**config.mk**
```make
export PLATFORM = asap7
export DESIGN_NAME = flt_addsub_seq
export DESIGN_NICKNAME = d
export VERILOG_FILES = /design/src/rtl/flt_addsub_seq.sv
export SDC_FILE = /design/constraint.sdc
export NUM_CORES = 1
export LEC_CHECK = 0
export BUFFER_PORTS_ARGS = -buffer_cell BUFx4_ASAP7_75t_R
export CORE_MARGIN = 1.5
export CORE_UTILIZATION = 32
export CORNER = BC
export DETAILED_ROUTE_END_ITERATION = 10
export PLACE_DENSITY = 0.55
export SLEW_MARGIN = 10
export SYNTH_ARGS = -nofsm -noshare
export SYNTH_HDL_FRONTEND = slang
export SYNTH_SLANG_ARGS = --single-unit
```
**constraint.sdc**
```tcl
# times in ps, capacitances in fF
create_clock -name clk -period 320 [get_ports clk]
set_input_delay 64 -clock clk [delete_from_list [all_inputs] [get_ports clk]]
set_output_delay 64 -clock clk [all_outputs]
set_load 5 [all_outputs]
```
**src/rtl/flt_addsub_seq.sv**
```systemverilog
// flt_addsub_seq: multi-cycle float adder/subtractor, start/done handshake.
// Bit-serial align and normalise, round-to-nearest-even via G/R/S.
`timescale 1ns/1ps
module flt_addsub_seq #(
  parameter int EXP_W = 5,
  parameter int MAN_W = 10,
  localparam int W = 1 + EXP_W + MAN_W
) (
  input  logic         clk,
  input  logic         reset,
  input  logic         start,
  input  logic         op,
  input  logic [W-1:0] a,
  input  logic [W-1:0] b,
  output logic         ready,
  output logic         done,
  output logic [W-1:0] result,
  output logic         ovf,
  output logic         unf
);

  localparam int CW = $clog2(MAN_W + 4);
  localparam int AW = MAN_W + 5;
  localparam logic [EXP_W:0] E_ONE = 1;
  localparam logic [EXP_W:0] E_MAX = {1'b0, {EXP_W{1'b1}}};
  localparam logic [CW-1:0] C_ONE = 1;
  localparam logic [CW-1:0] C_LAST = CW'(MAN_W + 2);

  typedef enum logic [2:0] {
    S_IDLE,
    S_UNPACK,
    S_ALIGN,
    S_ADD,
    S_NORM,
    S_ROUND,
    S_DONE
  } state_t;

  state_t state, state_n;

  logic [W-1:0]   a_q, a_n;
  logic [W-1:0]   b_q, b_n;
  logic           op_q, op_n;
  logic           sub_q, sub_n;
  logic           xs, xs_n;
  logic [EXP_W:0] xe, xe_n;
  logic [EXP_W:0] d, d_n;
  logic [CW-1:0]  cnt, cnt_n;
  logic [MAN_W:0] xm, xm_n;
  logic [MAN_W:0] ym, ym_n;
  logic           g, g_n;
  logic           r, r_n;
  logic           s, s_n;
  logic [AW-1:0]  acc, acc_n;
  logic [W-1:0]   res_n;
  logic           ovf_n;
  logic           unf_n;

  logic           sbe;
  logic           za;
  logic           zb;
  logic           a_ge;
  logic [W-2:0]   big;
  logic [W-2:0]   sml;
  logic [EXP_W:0] d_init;
  logic [AW-1:0]  add_x;
  logic [AW-1:0]  add_y;
  logic [AW-1:0]  sum;
  logic           inc;
  logic [MAN_W+1:0] msum;
  logic [MAN_W-1:0] rfrac;
  logic [EXP_W:0] re;

  assign sbe    = b_q[W-1] ^ op_q;
  assign za     = (a_q[W-2:MAN_W] == '0);
  assign zb     = (b_q[W-2:MAN_W] == '0);
  assign a_ge   = (a_q[W-2:0] >= b_q[W-2:0]);
  assign big    = a_ge ? a_q[W-2:0] : b_q[W-2:0];
  assign sml    = a_ge ? b_q[W-2:0] : a_q[W-2:0];
  assign d_init = {1'b0, big[W-2:MAN_W]}
                - {1'b0, sml[W-2:MAN_W]};

  assign add_x = {1'b0, xm, 3'b000};
  assign add_y = {1'b0, ym, g, r, s};
  assign sum   = sub_q ? (add_x - add_y)
                       : (add_x + add_y);

  assign inc   = acc[2] & (acc[1] | acc[0] | acc[3]);
  assign msum  = {1'b0, acc[MAN_W+3:3]}
               + {{(MAN_W+1){1'b0}}, inc};
  assign rfrac = msum[MAN_W+1] ? msum[MAN_W:1]
                               : msum[MAN_W-1:0];
  assign re    = msum[MAN_W+1] ? (xe + E_ONE) : xe;

  assign ready = (state == S_IDLE);
  assign done  = (state == S_DONE);

  // Next-state and datapath update for every FSM phase.
  always_comb begin
    state_n = state;
    a_n     = a_q;
    b_n     = b_q;
    op_n    = op_q;
    sub_n   = sub_q;
    xs_n    = xs;
    xe_n    = xe;
    d_n     = d;
    cnt_n   = cnt;
    xm_n    = xm;
    ym_n    = ym;
    g_n     = g;
    r_n     = r;
    s_n     = s;
    acc_n   = acc;
    res_n   = result;
    ovf_n   = ovf;
    unf_n   = unf;
    unique case (state)
      S_IDLE: begin
        if (start) begin
          a_n     = a;
          b_n     = b;
          op_n    = op;
          ovf_n   = 1'b0;
          unf_n   = 1'b0;
          state_n = S_UNPACK;
        end
      end
      S_UNPACK: begin
        sub_n = a_q[W-1] ^ sbe;
        xs_n  = a_ge ? a_q[W-1] : sbe;
        xe_n  = {1'b0, big[W-2:MAN_W]};
        xm_n  = {1'b1, big[MAN_W-1:0]};
        ym_n  = {1'b1, sml[MAN_W-1:0]};
        d_n   = d_init;
        cnt_n = '0;
        g_n   = 1'b0;
        r_n   = 1'b0;
        s_n   = 1'b0;
        if (za && zb) begin
          res_n   = '0;
          state_n = S_DONE;
        end else if (za) begin
          res_n   = {sbe, b_q[W-2:0]};
          state_n = S_DONE;
        end else if (zb) begin
          res_n   = a_q;
          state_n = S_DONE;
        end else if (d_init == '0) begin
          state_n = S_ADD;
        end else begin
          state_n = S_ALIGN;
        end
      end
      S_ALIGN: begin
        ym_n  = ym >> 1;
        g_n   = ym[0];
        r_n   = g;
        s_n   = s | r;
        d_n   = d - E_ONE;
        cnt_n = cnt + C_ONE;
        if (d == E_ONE || cnt == C_LAST)
          state_n = S_ADD;
      end
      S_ADD: begin
        acc_n = sum;
        if (sum == '0) begin
          res_n   = '0;
          state_n = S_DONE;
        end else begin
          state_n = S_NORM;
        end
      end
      S_NORM: begin
        if (acc[AW-1]) begin
          acc_n   = {1'b0, acc[AW-1:2],
                     acc[1] | acc[0]};
          xe_n    = xe + E_ONE;
          state_n = S_ROUND;
        end else if (acc[AW-2]) begin
          state_n = S_ROUND;
        end else if (xe == E_ONE) begin
          res_n   = {xs, {(W-1){1'b0}}};
          unf_n   = 1'b1;
          state_n = S_DONE;
        end else begin
          acc_n = {acc[AW-2:0], 1'b0};
          xe_n  = xe - E_ONE;
        end
      end
      S_ROUND: begin
        if (re >= E_MAX) begin
          res_n = {xs, {EXP_W{1'b1}},
                   {MAN_W{1'b0}}};
          ovf_n = 1'b1;
        end else begin
          res_n = {xs, re[EXP_W-1:0], rfrac};
        end
        state_n = S_DONE;
      end
      S_DONE: begin
        state_n = S_IDLE;
      end
      default: begin
        state_n = S_IDLE;
      end
    endcase
  end

  // State, operand and datapath registers; reset aborts any operation.
  always_ff @(posedge clk or posedge reset) begin
    if (reset) begin
      state  <= S_IDLE;
      a_q    <= '0;
      b_q    <= '0;
      op_q   <= 1'b0;
      sub_q  <= 1'b0;
      xs     <= 1'b0;
      xe     <= '0;
      d      <= '0;
      cnt    <= '0;
      xm     <= '0;
      ym     <= '0;
      g      <= 1'b0;
      r      <= 1'b0;
      s      <= 1'b0;
      acc    <= '0;
      result <= '0;
      ovf    <= 1'b0;
      unf    <= 1'b0;
    end else begin
      state  <= state_n;
      a_q    <= a_n;
      b_q    <= b_n;
      op_q   <= op_n;
      sub_q  <= sub_n;
      xs     <= xs_n;
      xe     <= xe_n;
      d      <= d_n;
      cnt    <= cnt_n;
      xm     <= xm_n;
      ym     <= ym_n;
      g      <= g_n;
      r      <= r_n;
      s      <= s_n;
      acc    <= acc_n;
      result <= res_n;
      ovf    <= ovf_n;
      unf    <= unf_n;
    end
  end

endmodule

```
==> metrics.txt, run 1 <==
outcome=finished, violations left; failing checks=negative setup slack; Setup violations, final=17; wire length on M4=roughly 280 microns; CORE AREA=384.2 sq um; Sequential Power Share=approximately 22%; Syn Inst Count=between 900 and 1000; critical path class=register to register; Pwr Total=5314 uW; CTS clk-pin slew, worst paths=roughly 26 ps; Final GP Congestion=roughly 0.56; DIE WIDTH=between 20 and 25 microns; Pre-antenna DRT Iters=4; Total GRT Usage=roughly 6.7%; worst setup path startpoint=ym[1]; sw frac=a little over two fifths; Seq/Total Area, Yosys=approximately a third; vias in the first global route=~8400; commonest non-fill, non-tap cells in the layout=AO21x1, DFFASRHQNx1, TIEHIx1, INVx1, OA21x2; total die area=between 500 and 600 sq um; placed insts=around 1300; peak supply drop=7.650 mV; Initial DRC Count=approximately 230; DRT M2 WL=~1200 microns; CTS tree=built; Logic pwr share=between 70% and 80%; RSZ-0062 raised after global routing=true; cts hold-fix bufs=0; Data required, critical path=between 300 and 400 ps; CP arrival=~370 ps; first-pass GRT wire length=4468 microns; worst r2r src=ym[1]; worst slew pin tran=114.6 ps; Int Pwr=approximately 3000 uW; largest net degree at the start of global routing=44; M2 usage=around 17%; clock skew=~5.4 ps; Port Buffers=55; CP Capture Type=register; yosys warns=1; Hold Path Origin=a[13]; Most Crowded Layer GR=M2; Net Switching=2283 uW; Post-Route WL=2865 microns; via count=roughly 9500; post-route minimum period=332.0 ps; Slew headroom=between 60 and 70%; IO Pins=56; Vert. Die Dim=roughly 23 microns; postcts setup bufs=1; crit path max fanout=16; Fin. Hold Viols=0; remaining antenna violation count=0; max-slew violations=0; M3 wire len=1308 microns; Distinct cells, synth=39; Fillers=1947; clk root buf=BUFx4; Async SR Flop Fraction=between 90% and 100%; Max Freq=3.012 GHz; worst min path class=input pin to register; Finished Layout Cells=between 1000 and 1500; ys flop type=DFFASRHQNx1; Leak=a little under 0.08 uW; Cell Area, Synth=~130 sq um; max-cap violation count=0; H-tree levels=3; # DRC=0; setup ws final=-12.04 ps; post-CTS resize count=0; Rows=between 70 and 80; Sink Count=112; M3 Track Usage GR=about an eighth; DPL Wire Length=~2300 microns; Final period util=103.8%; clk buf depth=2; Via density=roughly 7.4; Syn Area/Cell=~0.13 sq um; grt ovf=0; Skew-Pair Late Insertion Delay=roughly 54 ps; area grow syn2layout=14.91%; fin nets=1166; Clock power frac=5.7%; Num CTS Buffers=9; Starting Density=approximately 33%; WL/cell=approximately 2.2 microns; pwr dens=around 37000 mW/mm^2; diode count=0; share of cells above drive strength 1=between 30% and 40%; Worst Setup Start Kind=register; synthesis-stage register bit count=roughly 110; grt M4 use=roughly 2.5%
[logic make-up (layout without fill, tap and decap cells)]
| kind of cell | after synthesis | count (layout) | share of synthesized area, % |
|---|---|---|---|
| buf+inv | 178 | 258 | 7.979 |
| flops | 112 | 112 | 33.92 |
| xor+xnor | 50 | 50 | 6.430 |
| simple gates | 213 | 213 | 15.25 |
| other cells | 1 | 112 | 0.03494 |
| compound gates | 374 | 374 | 34.76 |
| fa+ha+maj | 15 | 15 | 1.631 |
[critical path, cell delays in order (launching register included)]
cell         delay, ps
DFFASRHQNx1         56
BUFx3               24
OA222x2             22
OR3x1               23
OR3x1               23
AO21x1              18
AO21x1              17
AND3x1              15
OR3x1               20
OR5x1               45
AOI21x1             15
BUFx6f              19
OA21x2              17
[flip-flops by register name, summed over array words and instances (netlist names)]
register,cells
sub_q,1
ym,11
xe,6
unf,1
a_q,16
acc,15
d,6
ovf,1
op_q,1
g,1
result,16
xs,1
state,3
xm,11
b_q,16
r,1
cnt,4
s,1
[stage by stage]
stage / setup TNS, ps / instance area, sq um / worst slack, ps / hold WS, ps / util, %
2_1_floorplan: -304.9 / 130.0 / -24.07 / 39.86 / -
3_3_place_gp: -47.53 / 142.0 / -3.149 / 45.87 / 36.95
3_5_place_dp: -89.92 / 142.0 / -5.773 / 45.83 / 36.95
4_1_cts: -177.7 / 143.8 / -11.23 / 25.33 / 37.44
5_1_grt: -362.0 / 143.8 / -22.41 / 22.59 / 37.44
6_report: -185.9 / 143.8 / -12.04 / 27.02 / 37.44
[worst paths after layout]
path | slack, ps | cells past startpoint | endpoint
worst min-delay path | 27 | 2 | a_q[13]
worst max-delay path | -12 | 12 | result[3]
min in group asynchronous | 35 | 2 | acc[4]
worst min register to register | 47 | 1 | acc[1]
worst max register to register | -12 | 12 | result[3]
max in group asynchronous | 202 | 3 | ym[5]
[synthesized netlist by cell type, drive strengths merged (23+ instances only)]
library cell,instances,area (sq um)
AO21,112,9.798
DFFASRHQN,112,42.46
INV,109,4.768
OA21,78,7.961
BUF,69,5.220
NAND2,69,6.036
OA211,48,5.599
AND3,34,2.989
XNOR2,34,5.482
AO221,29,4.228
AND2,25,2.187
OR3,24,2.100
OR2,23,2.012
[power groups by stage]
| stage | logic [uW] | clock network [uW] | registers, uW |
|---|---|---|---|
| CTS | 3850 | 304 | 1180 |
| floorplan | 3260 | 0 | 1170 |
| detailed placement | 3840 | 0 | 1200 |
| global route | 4020 | 318 | 1200 |
| finish | 3840 | 301 | 1180 |
| global placement | 3830 | 0 | 1190 |
[layout make-up]
type,count,area (sq um),share of cell area [%]
clock buffers,11,1.327,0.9225
clock inverters,5,0.4666,0.3244
inverters,109,4.782,3.325
multi-input cells,652,72.68,50.53
flip-flops and latches,112,42.46,29.52
well taps,144,4.199,2.919
tie cells,112,4.899,3.406
repair buffers,133,13.02,9.052
[per-layer routing]
metal	vias up	part of all wire (%)
M7	-	0
M5	4	0.94
M4	31	9.8
M6	0	0
M3	451	46
M2	5367	43
M1	3616	-
Power figures use the tool's default switching activity.
==> run 2, diff against run 1 <==
CORE_UTILIZATION = 25   (was 32)
PLACE_DENSITY = 0.47   (was 0.55)
==> metrics.txt, run 2 (synthesis gave the netlist of run 1 again) <==
outcome=finished, violations left; failing checks=negative setup slack; Finished Layout Cells=1310 (+2.5%); crit path max fanout=16 (unchanged); Rows=82 (+14%); critical path class=register to register; Worst Setup Start Kind=register; clk root buf=BUFx8; max-slew violations=0 (unchanged); post-route cell area=146.0 sq um (+1.5%); share of cells above drive strength 1=37.26% (+0.66 points); cts hold-fix bufs=0 (unchanged); grt ovf=0 (unchanged); clk buf depth=2 (unchanged); CTS tree=built; peak supply drop=5.606 mV (-27%); fin util=29.50% (-7.9 points); largest net degree at the start of global routing=42 (-4.5%); H-tree levels=3 (unchanged); clock skew=4.035 ps (-1.316 ps); placed insts=1294 (+2.6%); final setup TNS=-167.9 ps (+17.97 ps); CTS clk-pin slew, worst paths=17 ps (-9 ps); vias in the first global route=8326 (-0.75%); worst path bufs/invs=2 (unchanged); Max Freq=3.023 GHz (+0.37%); Post-DP Area=143.6 sq um (+1.2%); post-CTS resize count=0 (unchanged); cell family with most CP delay=simple AND/OR/NAND/NOR gates; Slew headroom=59.83% (-4.4 points); Final period util=103.4% (-0.39 points); Data required, critical path=351 ps (-8 ps); DPL Wire Length=2488 microns (+7.7%); via count=9601 (+1.4%); remaining antenna violation count=0 (unchanged); CP most frequent cell=OR3x1; Num CTS Buffers=9 (unchanged); Fillers=2262 (+16%); biggest regs=a_q (16), b_q (16), result (16); CP max stage delay=52 ps (-4 ps); IO Pins=56 (unchanged); Fin. Hold Viols=0 (unchanged); # DRC=0 (unchanged); Final GP Congestion=0.5764 (+3.0%); Post-Route WL=3118 microns (+8.8%); worst min path class=input pin to register; fin nets=1178 (+1.0%); max-cap violation count=0 (unchanged); Port Buffers=55 (unchanged); pwr dens=37400 mW/mm^2 (+1.2%); CP arrival=362 ps (-10 ps); Leak=0.07841 uW (+1.4%); Setup violations, final=17 (unchanged); worst slew pin tran=128.6 ps (+13.95 ps); Total GRT Usage=5.824% (-0.89 points); Starting Density=25.29% (-7.3 points); total die area=643.9 sq um (+24%); diode count=0 (unchanged); post-route minimum period=330.8 ps (-1.235 ps); critical-path cell list=BUFx3 > OA222x2 > OR3x1 > OR3x1 > AO21x1 > AO21x1 > AND3x1 > OR3x1 > OR5x1 > AOI21x1 > BUFx6f > OA21x2; area grow syn2layout=16.65%; Initial DRC Count=266 (+18%); crit path max-delay cell type=DFFASRHQNx1; CP Capture Type=register; postcts setup bufs=0 (-1); Pre-antenna DRT Iters=4 (unchanged); Sink Count=112 (unchanged); CORE AREA=495.0 sq um (+29%); RSZ-0062 raised after global routing=true; WL/cell=2.380 microns (+6.2%); Via density=7.329 (-1.1%); first-pass GRT wire length=4725 microns (+5.8%); DIE WIDTH=25.38 microns (+11%); commonest non-fill, non-tap cells in the layout=AO21x1, DFFASRHQNx1, TIEHIx1, INVx1, BUFx3; Vert. Die Dim=25.38 microns (+11%); setup ws final=-10.81 ps (+1.235 ps); Skew-Pair Late Insertion Delay=46 ps (-8 ps)
==> run 2: final cells by class <==
cell class,count,area (sq um),area share (%)
multi-input combinational,652,72.68,49.78
tap,164,4.782,3.275
timing repair buffer,145,14.01,9.597
clock inverter,6,0.7436,0.5093
clock buffer,10,1.648,1.128
sequential,112,42.46,29.08
tie,112,4.899,3.355
inverter,109,4.782,3.275
==> run 2: worst register-to-register path: cells and delay by family, from the launching register on <==
family,cells,stage delay [ps]
compound gates,5,93
flops,1,52
simple gates,5,128
buf+inv,2,43
==> run 2: per-layer routing <==
metal	wire length (microns)	share of wire, %	track usage [%]	up-vias
M7	0	0	0	-
M6	0	0	0	0
M5	38	1.2	0.9457	2
M4	234	7.5	2.040	24
M3	1372	44	10.37	407
M2	1473	47	15.20	5530
M1	-	-	-	3638
==> run 2: through the flow <==
stage                     hold WS (ps)  power (uW)  worst slack (ps)
after floorplan                  39.86        4434            -24.07
after global placement           45.00        5139            -5.647
after detailed placement         45.54        5147            -7.206
after CTS                        33.32        5482            -12.32
after global routing             32.39        5688            -22.16
final                            35.64        5460            -10.81
==> run 2: power breakdown <==
part	internal, uW	switching (uW)
registers	917	261
clock network	144	192
logic	2060	1880
==> run 2: worst paths after layout <==
path,from,end,slack [ps],cells past startpoint
setup / recovery,ym[1],result[2],-11,12
hold / removal,b[6],b_q[6],36,2
setup reg to reg,ym[1],result[2],-11,12
hold reg to reg,cnt[3],cnt[3],46,1
max in group asynchronous,reset,b_q[13],189,3
min in group asynchronous,reset,acc[7],39,2
==> run 3, diff against run 2 <==
--- a/config.mk
+++ b/config.mk
@@ -7,5 +7,4 @@
 export LEC_CHECK = 0
 export BUFFER_PORTS_ARGS = -buffer_cell BUFx4_ASAP7_75t_R
-export CORE_MARGIN = 1.5
 export CORE_UTILIZATION = 25
 export CORNER = BC
==> constraint.sdc (replaced) <==
# times in ps, capacitances in fF
create_clock -name clk -period 320 [get_ports clk]
set_input_delay 64 -clock clk [delete_from_list [all_inputs] [get_ports clk]]
set_output_delay 64 -clock clk [all_outputs]
set_load 10 [all_outputs]
==> metrics.txt, run 3 (synthesis gave the netlist of run 1 again) <==
worst min path class=input pin to register; worst r2r src=ym[0]; Sequential Power Share=21.2% (-0.4 points); Via density=7.231 (-1.3%); Starting Density=25.35% (+0.061 points); setup ws final=-8.463 ps (+2.345 ps); Skew-Pair Late Insertion Delay=46 ps (about the same); cts hold-fix bufs=0 (unchanged); sw frac=43.03% (+0.24 points); Pre-antenna DRT Iters=4 (unchanged); clk root buf=BUFx8; Rows=82 (unchanged); commonest non-fill, non-tap cells in the layout=AO21x1, DFFASRHQNx1, TIEHIx1, INVx1; Fillers=2331 (+3.1%); fin util=29.59% (+0.095 points); CTS tree=built; M2 usage=16.75% (+1.6 points); Worst Setup Start Kind=register; crit path max fanout=16 (unchanged); max-cap violation count=0 (unchanged); critical path class=register to register; Slew headroom=66.89% (+7.1 points); CP max stage delay=44 ps (-8 ps); DPL Wire Length=2456 microns (-1.3%); Num CTS Buffers=9 (unchanged); Port Buffers=55 (unchanged); first-pass GRT wire length=4742 microns (+0.36%); vias in the first global route=8452 (+1.5%); Sink Count=112 (unchanged); Int Pwr=3183 uW (+1.9%); area grow syn2layout=16.74% (about the same); CP most frequent cell=OR5x1; failing checks=negative setup slack; RSZ-0062 raised after global routing=true; grt ovf=0 (unchanged); pwr dens=38240 mW/mm^2 (+2.2%); Most Crowded Layer GR=M2; largest net degree at the start of global routing=44 (+4.8%); diode count=0 (unchanged); WL/cell=2.350 microns (-1.3%); Max Freq=3.044 GHz (+0.71%); Leak=0.07873 uW (+0.41%); # DRC=0 (unchanged); Post-Route WL=3074 microns (-1.4%); Fin. Hold Viols=0 (unchanged); CTS clk-pin slew, worst paths=16 ps (about the same); Total GRT Usage=6.377% (+0.55 points); Final period util=102.6% (-0.73 points); biggest regs=a_q (16), b_q (16), result (16); Min Hold Slack=36.88 ps (+1.239 ps); H-tree levels=3 (unchanged); remaining antenna violation count=0 (unchanged); Clock power frac=6.7% (+0.5 points); Logic pwr share=72.1% (-0.2 points); M3 Track Usage GR=11.35% (+0.98 points); worst setup path startpoint=ym[0]; critical-path cell list=OR2x2 > FAx1 > OAI21x1 > AO22x2 > AO221x1 > XOR2x2 > OR5x1 > OR4x1 > OR5x1 > BUFx4f > AO211x2 > OA21x2; post-route minimum period=328.5 ps (-2.345 ps); clock skew=4.821 ps (+0.7858 ps); CP arrival=368 ps (+7 ps); Data required, critical path=360 ps (+9 ps); worst path bufs/invs=1 (-1); IO Pins=56 (unchanged); clk buf depth=2 (unchanged); Initial DRC Count=289 (+8.6%); grt M4 use=2.193% (+0.15 points); fin nets=1177 (-0.085%); outcome=finished, violations left; CP Capture Type=register; peak supply drop=7.528 mV (+34%); max-slew violations=0 (unchanged); crit path max-delay cell type=DFFASRHQNx1; CORE AREA=493.8 sq um (-0.24%); Setup violations, final=17 (unchanged); share of cells above drive strength 1=37.33% (+0.065 points); worst slew pin tran=105.9 ps (-22.62 ps); Final GP Congestion=0.5617 (-2.6%); Hold Path Origin=b[12]; total die area=594.1 sq um (-7.7%); cell family with most CP delay=simple AND/OR/NAND/NOR gates; Vert. Die Dim=24.38 microns (-3.9%); via count=9458 (-1.5%); Net Switching=2404 uW (+2.9%); DIE WIDTH=24.38 microns (-3.9%)
run 3: what timing repair did:
item,CTS,global route
setup endpoints to repair,17,18
gates resized for setup,1,2
setup buffers,1,1
run 3: layout make-up:
class	instances	area (sq um)	share of cell area (%)
clock buffers	12	2.216	1.517
clock inverters	3	0.2624	0.1796
inverters	109	4.782	3.273
multi-input cells	652	72.71	49.76
flip-flops and latches	112	42.46	29.06
well taps	164	4.782	3.273
tie cells	112	4.899	3.353
repair buffers	144	14.01	9.589
run 3: through the flow:
stage	power (uW)	TNS, ps	cell area (sq um)	worst slack (ps)	std cells
2_1_floorplan	4517	-312.6	130.0	-24.96	1054
3_3_place_gp	5227	-48.41	143.4	-3.744	1291
3_5_place_dp	5232	-100.1	143.4	-6.774	1291
4_1_cts	5610	-146.9	146.0	-9.190	1307
5_1_grt	5823	-312.3	146.1	-18.97	1308
6_report	5587	-128.1	146.1	-8.463	1308
run 3: power groups by stage:
stage	combinational [uW]	sequential (uW)	clock [uW]
floorplan	3340	1170	0
global placement	4030	1200	0
detailed placement	4030	1200	0
CTS	4040	1190	383
global route	4220	1210	400
finish	4030	1190	374
run 3: worst paths after layout:
check                             end  slack [ps]  depth (start not counted)
setup / recovery           result[13]          -8                         12
hold / removal                b_q[12]          37                          2
setup reg to reg           result[13]          -8                         12
hold reg to reg                cnt[3]          46                          1
max in group asynchronous       xm[3]         201                          3
min in group asynchronous       ym[0]          46                          2
run 3: metal layers:
layer | vias to the layer above | wire [microns]
M4 | 22 | 224
M6 | 0 | 0
M5 | 0 | 38
M1 | 3636 | -
M3 | 400 | 1361
M2 | 5400 | 1450
M7 | - | 0
